[src/rtl/mem_req_master_if.sv]
// rtl/mem_req_master_if.sv - data-memory request/acknowledge bus
// Master drives a held word-aligned request; slave returns one mack per request.
interface mem_req_master_if #(
  parameter int ADDR_W = 32
);
  logic              mreq;
  logic              mwe;
  logic [ADDR_W-1:0] maddr;
  logic [31:0]       mwdata;
  logic [3:0]        mbe;
  logic [31:0]       mrdata;
  logic              mack;

  modport master (
    output mreq, mwe, maddr, mwdata, mbe,
    input  mrdata, mack
  );

  modport slave (
    input  mreq, mwe, maddr, mwdata, mbe,
    output mrdata, mack
  );
endinterface

[src/rtl/mem_req_master.sv]
// rtl/mem_req_master.sv - MEM-stage load/store initiator with pipeline freeze
// One access per instruction; misaligned, conflicting and timed-out accesses pulse err.
module mem_req_master #(
  parameter int ADDR_W  = 32,
  parameter int TIMEOUT = 255
) (
  input  logic              clk,
  input  logic              rst,
  input  logic              mem_r_en_in,
  input  logic              mem_w_en_in,
  input  logic              size_in,
  input  logic              sign_in,
  input  logic [ADDR_W-1:0] addr_in,
  input  logic [31:0]       st_val,
  output logic              freeze,
  output logic [31:0]       load_value,
  output logic              load_valid,
  output logic              err,
  mem_req_master_if.master  mem
);

  typedef enum logic [1:0] {
    IDLE = 2'd0,
    REQ  = 2'd1,
    DONE = 2'd2
  } state_t;

  localparam logic [7:0] TO = 8'(TIMEOUT);

  state_t            r_state;
  logic              r_mreq;
  logic              r_mwe;
  logic [ADDR_W-1:0] r_maddr;
  logic [3:0]        r_mbe;
  logic [31:0]       r_mwdata;
  logic              r_size;
  logic              r_sign;
  logic [1:0]        r_lane;
  logic [7:0]        r_cnt;
  logic [31:0]       r_load_value;
  logic              r_load_valid;
  logic              r_err;

  state_t            w_state_nxt;
  logic              w_mreq_nxt;
  logic              w_mwe_nxt;
  logic [ADDR_W-1:0] w_maddr_nxt;
  logic [3:0]        w_mbe_nxt;
  logic [31:0]       w_mwdata_nxt;
  logic              w_size_nxt;
  logic              w_sign_nxt;
  logic [1:0]        w_lane_nxt;
  logic [7:0]        w_cnt_nxt;
  logic [31:0]       w_load_value_nxt;
  logic              w_load_valid_nxt;
  logic              w_err_nxt;
  logic              w_freeze;
  logic              w_access;
  logic              w_bad;
  logic [7:0]        w_byte;
  logic [31:0]       w_rd_ext;

  assign w_access = mem_r_en_in | mem_w_en_in;
  assign w_bad    = (mem_r_en_in & mem_w_en_in) | (~size_in & (addr_in[1:0] != 2'b00));

  always_comb begin
    w_byte = mem.mrdata[7:0];
    unique case (r_lane)
      2'd0: w_byte = mem.mrdata[7:0];
      2'd1: w_byte = mem.mrdata[15:8];
      2'd2: w_byte = mem.mrdata[23:16];
      2'd3: w_byte = mem.mrdata[31:24];
    endcase
    w_rd_ext = r_size ? {{24{r_sign & w_byte[7]}}, w_byte} : mem.mrdata;
  end

  always_comb begin
    w_state_nxt      = r_state;
    w_mreq_nxt       = r_mreq;
    w_mwe_nxt        = r_mwe;
    w_maddr_nxt      = r_maddr;
    w_mbe_nxt        = r_mbe;
    w_mwdata_nxt     = r_mwdata;
    w_size_nxt       = r_size;
    w_sign_nxt       = r_sign;
    w_lane_nxt       = r_lane;
    w_cnt_nxt        = r_cnt;
    w_load_value_nxt = r_load_value;
    w_load_valid_nxt = 1'b0;
    w_err_nxt        = 1'b0;
    w_freeze         = 1'b0;

    unique case (r_state)
      IDLE: begin
        if (w_access) begin
          w_freeze = 1'b1;
          if (w_bad) begin
            w_state_nxt = DONE;
            w_err_nxt   = 1'b1;
          end else begin
            w_state_nxt  = REQ;
            w_mreq_nxt   = 1'b1;
            w_mwe_nxt    = mem_w_en_in;
            w_maddr_nxt  = {addr_in[ADDR_W-1:2], 2'b00};
            w_mbe_nxt    = size_in ? (4'b0001 << addr_in[1:0]) : 4'hF;
            w_mwdata_nxt = size_in ? {4{st_val[7:0]}} : st_val;
            w_size_nxt   = size_in;
            w_sign_nxt   = sign_in;
            w_lane_nxt   = addr_in[1:0];
            w_cnt_nxt    = 8'd0;
          end
        end
      end
      REQ: begin
        w_freeze = 1'b1;
        if (mem.mack) begin
          w_mreq_nxt  = 1'b0;
          w_state_nxt = DONE;
          if (!r_mwe) begin
            w_load_value_nxt = w_rd_ext;
            w_load_valid_nxt = 1'b1;
          end
        end else begin
          w_cnt_nxt = r_cnt + 8'd1;
          // A late mack arriving with the final count still wins over the abort.
          if (r_cnt + 8'd1 == TO) begin
            w_mreq_nxt  = 1'b0;
            w_state_nxt = DONE;
            w_err_nxt   = 1'b1;
          end
        end
      end
      DONE: begin
        w_state_nxt = IDLE;
      end
      default: begin
        w_state_nxt = IDLE;
        w_mreq_nxt  = 1'b0;
      end
    endcase

    if (rst) begin
      w_freeze = 1'b0;
    end
  end

  always_ff @(posedge clk or posedge rst) begin
    if (rst) begin
      r_state      <= IDLE;
      r_mreq       <= 1'b0;
      r_mwe        <= 1'b0;
      r_maddr      <= '0;
      r_mbe        <= 4'h0;
      r_mwdata     <= 32'h0;
      r_size       <= 1'b0;
      r_sign       <= 1'b0;
      r_lane       <= 2'b00;
      r_cnt        <= 8'd0;
      r_load_value <= 32'h0;
      r_load_valid <= 1'b0;
      r_err        <= 1'b0;
    end else begin
      r_state      <= w_state_nxt;
      r_mreq       <= w_mreq_nxt;
      r_mwe        <= w_mwe_nxt;
      r_maddr      <= w_maddr_nxt;
      r_mbe        <= w_mbe_nxt;
      r_mwdata     <= w_mwdata_nxt;
      r_size       <= w_size_nxt;
      r_sign       <= w_sign_nxt;
      r_lane       <= w_lane_nxt;
      r_cnt        <= w_cnt_nxt;
      r_load_value <= w_load_value_nxt;
      r_load_valid <= w_load_valid_nxt;
      r_err        <= w_err_nxt;
    end
  end

  assign freeze     = w_freeze;
  assign load_value = r_load_value;
  assign load_valid = r_load_valid;
  assign err        = r_err;
  assign mem.mreq   = r_mreq;
  assign mem.mwe    = r_mwe;
  assign mem.maddr  = r_maddr;
  assign mem.mbe    = r_mbe;
  assign mem.mwdata = r_mwdata;

endmodule

[src/flat_wrapper.sv]
// flat-port wrapper written by rule: the top's interface ports become plain ports
module mem_req_master_flat 
#(
  parameter int ADDR_W  = 32,
  parameter int TIMEOUT = 255
)
  (clk, rst, mem_r_en_in, mem_w_en_in, size_in, sign_in, addr_in, st_val, freeze, load_value, load_valid, err, mem_mreq, mem_mwe, mem_maddr, mem_mwdata, mem_mbe, mem_mrdata, mem_mack);
  mem_req_master_if #(.ADDR_W(ADDR_W)) mem_i ();
  input  logic clk;
  input  logic rst;
  input  logic mem_r_en_in;
  input  logic mem_w_en_in;
  input  logic size_in;
  input  logic sign_in;
  input  logic [ADDR_W-1:0] addr_in;
  input  logic [31:0] st_val;
  output logic freeze;
  output logic [31:0] load_value;
  output logic load_valid;
  output logic err;
  output wire logic [$bits(mem_i.mreq)-1:0] mem_mreq;
  output wire logic [$bits(mem_i.mwe)-1:0] mem_mwe;
  output wire logic [$bits(mem_i.maddr)-1:0] mem_maddr;
  output wire logic [$bits(mem_i.mwdata)-1:0] mem_mwdata;
  output wire logic [$bits(mem_i.mbe)-1:0] mem_mbe;
  input wire logic [$bits(mem_i.mrdata)-1:0] mem_mrdata;
  input wire logic [$bits(mem_i.mack)-1:0] mem_mack;
  assign mem_mreq = mem_i.mreq;
  assign mem_mwe = mem_i.mwe;
  assign mem_maddr = mem_i.maddr;
  assign mem_mwdata = mem_i.mwdata;
  assign mem_mbe = mem_i.mbe;
  assign mem_i.mrdata = mem_mrdata;
  assign mem_i.mack = mem_mack;
  mem_req_master #(.ADDR_W(ADDR_W), .TIMEOUT(TIMEOUT)) u_core (.clk(clk), .rst(rst), .mem_r_en_in(mem_r_en_in), .mem_w_en_in(mem_w_en_in), .size_in(size_in), .sign_in(sign_in), .addr_in(addr_in), .st_val(st_val), .freeze(freeze), .load_value(load_value), .load_valid(load_valid), .err(err), .mem(mem_i));
endmodule
[config.mk]
export PLATFORM = ihp-sg13g2
export DESIGN_NAME = mem_req_master_flat
export DESIGN_NICKNAME = d
export VERILOG_FILES = /design/src/rtl/mem_req_master_if.sv /design/src/rtl/mem_req_master.sv /design/src/flat_wrapper.sv
export SDC_FILE = /design/constraint.sdc
export NUM_CORES = 1
export LEC_CHECK = 0
export BUFFER_PORTS_ARGS = -buffer_cell sg13g2_buf_2
export CAP_MARGIN = 40
export CORE_ASPECT_RATIO = 0.8
export CORE_MARGIN = 25
export CORE_UTILIZATION = 35
export DETAILED_ROUTE_END_ITERATION = 16
export MAX_ROUTING_LAYER = Metal4
export PLACE_DENSITY = 0.64
export SKIP_LAST_GASP = 1
export SYNTH_ARGS = -nofsm -noshare
export SYNTH_HDL_FRONTEND = slang
export SYNTH_SLANG_ARGS = --single-unit
[constraint.sdc]
create_clock -name clk -period 4.1 [get_ports clk]
set_input_delay 1.025 -clock clk [delete_from_list [all_inputs] [get_ports clk]]
set_output_delay 1.025 -clock clk [all_outputs]
set_load 0.01 [all_outputs]
[ihp-sg13g2_excerpts/config.mk]
# Some lines of ihp-sg13g2/config.mk
# The design's config.mk overrides what is set with ?=.
export DONT_USE_CELLS += \
sg13g2_lgcp_1 \
sg13g2_sighold \
sg13g2_slgcp_1 \
sg13g2_dfrbp_2
export MIN_ROUTING_LAYER    ?= Metal2
export MAX_ROUTING_LAYER    ?= Metal5
[ihp-sg13g2_excerpts/tech.lef]
# Some lines of ihp-sg13g2/lef/sg13g2_tech.lef
LAYER Metal1
  TYPE ROUTING ;
  DIRECTION HORIZONTAL ;
  PITCH 0.42 ;
  WIDTH 0.16 ;
END Metal1
LAYER Metal2
  TYPE ROUTING ;
  DIRECTION VERTICAL ;
  PITCH 0.48 ;
  WIDTH 0.20 ;
END Metal2
LAYER Metal3
  TYPE ROUTING ;
  DIRECTION HORIZONTAL ;
  PITCH 0.42 ;
  WIDTH 0.20 ;
END Metal3
LAYER Metal4
  TYPE ROUTING ;
  DIRECTION VERTICAL ;
  PITCH 0.48 ;
  WIDTH 0.20 ;
END Metal4
LAYER Metal5
  TYPE ROUTING ;
  DIRECTION HORIZONTAL ;
  PITCH 0.42 ;
  WIDTH 0.20 ;
END Metal5
# Some lines of ihp-sg13g2/lef/sg13g2_stdcell.lef
SITE CoreSite
  CLASS CORE ;
  SIZE 0.48 BY 3.78 ;
END CoreSite
[ihp-sg13g2_excerpts/setRC.tcl]
# Some lines of ihp-sg13g2/setRC.tcl
# kohm/um and pF/um, for estimates until the routed wires are extracted.
set_layer_rc -layer Metal2 -resistance 2.53519E-03 -capacitance 1.69121E-04
set_layer_rc -layer Metal3 -resistance 1.54329E-03 -capacitance 1.82832E-04
set_layer_rc -layer Metal4 -resistance 6.31424E-04 -capacitance 1.66454E-04
set_layer_rc -layer Metal5 -resistance 6.84051E-04 -capacitance 8.57431E-05
set_wire_rc -signal -resistance 2.07259E-03 -capacitance 1.73072E-04
set_wire_rc -clock -resistance 2.48603E-03 -capacitance 1.44812E-04
[ihp-sg13g2_excerpts/cells.lib]
/* Parts of the Liberty data used for synthesis and timing (excerpt, values as in the source).
   Cells: for some kinds of gate, the type with the most instances after synthesis. Some cells of
   the worst setup path after layout are included. Some of that path's arcs have their delay table,
   with only the index points near the path's slews and loads. Other cells, attributes and tables
   are omitted. */
/* ihp-sg13g2/lib/sg13g2_stdcell_typ_1p20V_25C.lib */
library (sg13g2_stdcell_typ_1p20V_25C) {
  delay_model : table_lookup;
  capacitive_load_unit (1,pf);
  leakage_power_unit : "1pW";
  time_unit : "1ns";
  voltage_unit : "1V";
  nom_temperature : 25;
  nom_voltage : 1.2;
  operating_conditions (sg13g2_stdcell_typ_1p20V_25C) {
    process : 1;
    temperature : 25;
    voltage : 1.2;
  }
  lu_table_template (TIMING_DELAY_7x7ds1) {
    variable_1 : input_net_transition;
    variable_2 : total_output_net_capacitance;
  }
  cell (sg13g2_buf_2) {
    area : 9.072;
    pin (X) {
      direction : "output";
      function : "A";
      timing () {
        related_pin : "A";
        timing_sense : positive_unate;
        timing_type : combinational;
        cell_rise (TIMING_DELAY_7x7ds1) {
          index_1 ("0.0186, 0.0966, 0.174");
          index_2 ("0.001, 0.0468");
          values ( \
            "0.0560683, 0.126202", \
            "0.0935084, 0.164723", \
            "0.117733, 0.190429" \
          );
        }
      }
    }
    pin (A) {
      direction : "input";
      capacitance : 0.00261926;
    }
  }
  cell (sg13g2_dfrbpq_1) {
    area : 48.9888;
    cell_leakage_power : 510.516;
    pin (Q) {
      direction : "output";
      function : "IQ";
    }
    pin (CLK) {
      direction : "input";
      capacitance : 0.00276968;
    }
    pin (D) {
      direction : "input";
      capacitance : 0.00141962;
    }
    pin (RESET_B) {
      direction : "input";
      capacitance : 0.00508666;
    }
    ff (IQ,IQN) {
      clear : "RESET_B'";
      clocked_on : "CLK";
      next_state : "D";
    }
  }
  cell (sg13g2_inv_1) {
    area : 5.4432;
    cell_leakage_power : 63.0032;
    pin (Y) {
      direction : "output";
      function : "!(A)";
    }
    pin (A) {
      direction : "input";
      capacitance : 0.00286745;
    }
  }
  cell (sg13g2_mux2_1) {
    area : 18.144;
    cell_leakage_power : 246.339;
    pin (X) {
      direction : "output";
      function : "(!S*A0)+(S*A1)";
    }
    pin (A0) {
      direction : "input";
      capacitance : 0.00278055;
    }
    pin (A1) {
      direction : "input";
      capacitance : 0.00288461;
    }
    pin (S) {
      direction : "input";
      capacitance : 0.00505031;
    }
  }
  cell (sg13g2_nand2b_1) {
    area : 9.072;
    cell_leakage_power : 128.618;
    pin (Y) {
      direction : "output";
      function : "!(!A_N*B)";
    }
    pin (A_N) {
      direction : "input";
      capacitance : 0.00224218;
    }
    pin (B) {
      direction : "input";
      capacitance : 0.00302537;
    }
  }
  cell (sg13g2_nor3_1) {
    area : 9.072;
    pin (Y) {
      direction : "output";
      function : "!(A+B+C)";
      timing () {
        related_pin : "C";
        timing_sense : negative_unate;
        timing_type : combinational;
        cell_rise (TIMING_DELAY_7x7ds1) {
          index_1 ("0.0186, 0.0966");
          index_2 ("0.001, 0.0234");
          values ( \
            "0.05497, 0.255903", \
            "0.079928, 0.28532" \
          );
        }
        cell_fall (TIMING_DELAY_7x7ds1) {
          index_1 ("0.0186, 0.0966");
          index_2 ("0.001, 0.0234");
          values ( \
            "0.0238641, 0.073307", \
            "0.0474234, 0.119443" \
          );
        }
      }
    }
    pin (A) {
      direction : "input";
      capacitance : 0.00301098;
    }
    pin (B) {
      direction : "input";
      capacitance : 0.00302226;
    }
    pin (C) {
      direction : "input";
      capacitance : 0.00289876;
    }
  }
}
## After elaboration in Yosys (flattened, before gate mapping)

Index checks and enable logic that the tools add are counted.

- Flip-flop bits (word level): 116
- Input port bits: 103
- Output and inout port bits: 105
- Word-level logic and storage cells: 72

- $add $sub $neg: 1
- Equal/unequal tests: 10
- Shift-type cells: 1
- Mux-type cells: 29
- Bitwise gates (word level): 9
- Reduce and logical (&&, ||, !) cells: 9

Operators by type and width:

| operator | count |
|---|---|
| 32-bit 2-to-1 mux | 2 |
| 8-bit one-hot mux with 4 select lines | 1 |
| 8-bit 2-to-1 mux | 3 |
| 8-bit one-hot mux with 2 select lines | 1 |
| 1-bit 2-to-1 mux | 13 |
| 8-bit by 1-bit adder with 8-bit output (second input constant) | 1 |
| 8-bit == test (second input constant) | 1 |
| 2-bit 2-to-1 mux | 4 |
| 4-bit AND reduction | 2 |
| 2-bit == test (second input constant) | 3 |
| 3-bit AND reduction | 2 |
| 2-bit by 1-bit == test with 1-bit output (second input constant) | 2 |
| 2-bit logical NOT | 2 |
| 4-bit 2-to-1 mux | 1 |
| 2-bit != test (second input constant) | 2 |
| 1-bit NOT | 4 |
| 1-bit one-hot mux with 2 select lines | 2 |
| 2-bit one-hot mux with 2 select lines | 1 |
| 2-bit nonzero test | 2 |
| 1-bit by 2-bit left shift with 4-bit output (first input constant) | 1 |
| 1-bit AND | 3 |
| 3-bit by 2-bit != test with 1-bit output (second input constant) | 1 |
| 1-bit one-hot mux with 3 select lines | 1 |
| 2-bit by 1-bit != test with 1-bit output (second input constant) | 1 |
| 2 further kinds | 3 |

## Longest topological paths before layout

- Depth after elaboration: 6
- Depth in mapped cells: 7
- Depth with buffers taken out: 4

## Worst setup path before layout

Ideal clock, no wire load.

- Path kind: input -> output
- From: in mem_w_en_in
- To: out freeze
- Arrival: 1.279 ns
- Data required time: 3.075 ns
- Setup slack: 1.796 ns
- Stages on the path: 3
- Buffers on the path: 1
- Path through: buf_4 -> nor3_1 -> nor3_1

- Longest elaborated chain between the ends: 4

Ends and longest elaborated chain:

| element | RTL line | source |
|---|---|---|
| from (decl) | flat_wrapper.sv:12 | `input logic mem_w_en_in;` |
| 1-bit OR | mem_req_master.sv:63 | `assign w_access = mem_r_en_in \| mem_w_en_in;` |
| 1-bit 2-to-1 mux | mem_req_master.sv:95 | `if (w_access) begin` |
| 1-bit one-hot mux with 2 select lines | mem_req_master.sv:93 | `unique case (r_state)` |
| 1-bit 2-to-1 mux | mem_req_master.sv:142 | `if (rst) begin` |
| to (decl) | flat_wrapper.sv:17 | `output logic freeze;` |

No other way between the ends.

## Worst setup path in the final report

Same ends and word-level chain as after synthesis.

## Cells and area after synthesis, for the excerpt's cell types

Instances and area:

| library cell | count | total area (um^2) |
|---|---|---|
| dfrbpq_1 | 116 | 5682.7 |
| mux2_1 | 66 | 1197.5 |
| inv_1 | 65 | 353.8 |
| nand2b_1 | 35 | 317.5 |
| nor3_1 | 4 | 36.3 |
| buf_2 | 1 | 9.1 |
| other types (27) | 198 | 2257.7 |
| all cells | 485 | 9854.6 |

## Worst setup path after layout, arc by arc

Extracted parasitics: loads include the wires, and delays are computed at the effective capacitance, not at the whole load.

- Path kind: input -> output
- Arrival at the input port: 1.0250 ns

Arc by arc:

| library cell | arc | edges | wire delay to the input (ns) | slew at the input (ns) | output load (pF) | arc delay (ns) |
|---|---|---|---|---|---|---|
| buf_2 | A to X | rise to rise | 0.0002 | 0.0004 | 0.0360 | 0.1001 |
| nor3_1 | C to Y | rise to fall | 0.0010 | 0.0820 | 0.0051 | 0.0554 |
| nor3_1 | C to Y | fall to rise | 0.0001 | 0.0440 | 0.0052 | 0.1010 |
| buf_2 | A to X | rise to rise | 0.0000 | 0.1038 | 0.0186 | 0.1230 |

- Arrival: 1.4062 ns
- Data required time: 3.0750 ns
- Setup slack: 1.6688 ns

==> results.md <==
- Status: complete, but fails checks
- Failing checks: max-fanout violations
- Clock power frac: 30.8%
- Layout Nets: 863
- Grt ovf: 0
- TAP cells: 0
- CTS root buf: buf_8
- Die Span Y: 200 µm
- Routed wire per std cell: 31.8 µm
- Pins over their fanout limit: 1
- Synth area leaders: dfrbpq_1 (58%), mux2_1 (12%), inv_1 (3.6%)
- Post-synthesis register bit count: 116
- DR pass1 iterations: 4
- Synthesis Warnings: 1
- Rel. slew slack: 84.2%
- Fin util: 47.7%
- Final TNS setup: 0 ns
- Die area: 47500 µm²
- Number of max-cap violations: 0
- Fmax achieved: 0.411 GHz
- Skew-Pair Late Insertion Delay: 0.37 ns
- # setup viols final: 0
- Synth area leader: dfrbpq_1
- Post-Syn Area: 9860 µm²
- H-tree levels: 5
- Max-slew violations: 0
- Data required, critical path: 3.07 ns
- Number of global-route vias before repair: 4682
- Row count: 39
- I/O pins: 208
- Filler cells: 1593
- Final wirelength: 24500 µm
- Peak VDD IR: 0.00505 V
- Fraction of layout cells with a size suffix above 1: 34.3%
- Worst hold path class: reg2reg
- Synth Area per Inst: 20.3 µm²
- Initial Util: 35.8%
- Switching pwr: 0.00119 W
- Crit path max fanout: 7
- Routability cong.: 0.743
- Drt first-iter violations: 185
- Drc violations: 0
- Vias per cell: 5.61
- Worst Tran Pin Value: 0.396 ns
- WS Path Type: in2out
- CTS tree: built
- Clock tree buffer depth: 3
- Skew final: 0.0103 ns
- Clock sinks: 116
- Internal: 0.00403 W
- Tmin final: 2.43 ns
- Via count: 4322
- Min Hold Slack: 0.280 ns
- Core ar.: 27500 µm²
- Post-synthesis instance total: 485
- CTS resizes: 0
- CTS buffer count: 49
- Initial antenna violation count: 0
- Worst Setup Slack, final: 1.67 ns
- Count leader, synth: dfrbpq_1
- Placement Setup Slack: 1.36 ns
- DP HPWL: 19900 µm
- Sequential area share after synthesis: 57.7%
- Largest net degree at the start of global routing: 17
- Pwr Total: 0.00522 W
- Area Growth Syn to Fin: 33.4%
- Diode count: 0
- Post-CTS Hold Buffers: 0
- Post-DRT Antenna Nets: 0
- Prevailing post-synth register cell: dfrbpq_1
- Final count of hold timing violations: 0
- Comb power frac: 22.9%
- Part of the power in registers: 46.4%
- Post-synth cell types: 33
- Sw frac: 22.9%
- Critical Path AT: 1.41 ns
- Final worst-path cycle share: 59.3%
- CP Launch Type: primary input
- Die X: 238 µm
- Clock transition at path regs: 0.02 ns
- Share of the synthesized area in the top cell type: 57.7%
- First-pass GRT wire length: 35800 µm
- Post-synth top cells: dfrbpq_1 (116), mux2_1 (66), inv_1 (65)
- Leakage Power: 1000 nW
- RSZ-0062 raised after global routing: false
- I/O Buffers: 205
- CP endpoint kind: output port
- GR Util All Layers: 9.36%
- Pwr/cell area: 398 nW/µm²
- Post-CTS Setup Repair Bufs: 0
==> through the flow <==
step / instances / cell area (µm²)
2_1_floorplan: 486 / 9860
3_3_place_gp: 709 / 11600
3_5_place_dp: 709 / 11600
4_1_cts: 770 / 13100
5_1_grt: 770 / 13100
6_report: 770 / 13100
==> layer usage <==
metal,vias to the layer above,GRT usage (%),wire (µm)
Metal1,2286,-,-
Metal4,0,0,330
Metal2,1972,16.6,13200
Metal5,-,-,0
Metal3,64,11.0,11000
==> cell usage in the layout, fill, tap and decap left out, types with 3 or more instances in the layout <==
master and n:
a21o_1 9, a21oi_1 25, a22oi_1 32, and2_1 3, buf_1 55, buf_16 16
buf_2 205, buf_8 33, dfrbpq_1 116, inv_1 77, mux2_1 66, mux2_2 8
nand2_1 10, nand2b_1 35, nand3_1 3, nand3b_1 3, nor2_1 9, nor2b_1 8
nor3_1 4, o21ai_1 32, xnor2_1 5
==> path summary, 6_finish.rpt <==
path	start	end	slack, ns	cells past startpoint
hold / removal	u_core.r_cnt[6]$_DFFE_PP0P_	u_core.r_cnt[6]$_DFFE_PP0P_	0.28	1
max in group asynchronous	rst	u_core.r_lane[1]$_DFFE_PP0P_	2.18	6
hold reg to reg	u_core.r_cnt[6]$_DFFE_PP0P_	u_core.r_cnt[6]$_DFFE_PP0P_	0.28	1
setup reg to reg	u_core.r_state[0]$_DFFE_PP0P_	u_core.load_value[28]$_DFFE_PP0P_	2.40	6
setup / recovery	mem_w_en_in	freeze	1.67	4
min in group asynchronous	rst	u_core.mem.mwdata[4]$_DFFE_PP0P_	1.12	3
==> power groups by stage <==
stage	Clock (W)	Combinational (W)	Sequential, W
2_1_floorplan	0	0.000605	0.00248
3_3_place_gp	0	0.00119	0.00243
3_5_place_dp	0	0.00121	0.00243
4_1_cts	0.00163	0.00122	0.00243
5_1_grt	0.00169	0.00130	0.00247
6_report	0.00161	0.00119	0.00242
==> critical path: stages <==
cell and delay, ns:
buf_2 0.10, nor3_1 0.06, nor3_1 0.10, buf_2 0.12
==> layout make-up <==
type	instances	area (µm²)	area share (%)
clock buffer	49	1500	11.4
tie	2	14.5	0.110
clock inverter	12	65.3	0.497
timing repair buffer	260	2260	17.2
sequential	116	5680	43.2
inverter	65	354	2.69
multi-input combinational	266	3260	24.8
==> state kept, by name, indices dropped and copies added, names as in the netlist <==
signal and count:
u_core.r_size 1, u_core.load_value 32, u_core.mem.mwdata 32, u_core.load_valid 1
u_core.r_state 2, u_core.r_lane 2, u_core.r_sign 1, u_core.mem.mreq 1
u_core.mem.maddr 30, u_core.mem.mwe 1, u_core.err 1, u_core.r_cnt 8
u_core.mem.mbe 4
==> kinds of logic (layout without fill, tap and decap cells) <==
logic type | count (synthesis) | count (layout) | share of synthesized area [%]
mux | 75 | 75 | 14.2
flops | 116 | 116 | 57.7
buf+inv | 102 | 386 | 9.15
xor+xnor | 5 | 5 | 0.736
simple gates | 86 | 86 | 7.99
compound gates | 100 | 100 | 10.2
other cells | 1 | 2 | 0.0736
No activity file was read; power rests on OpenSTA's default activity.
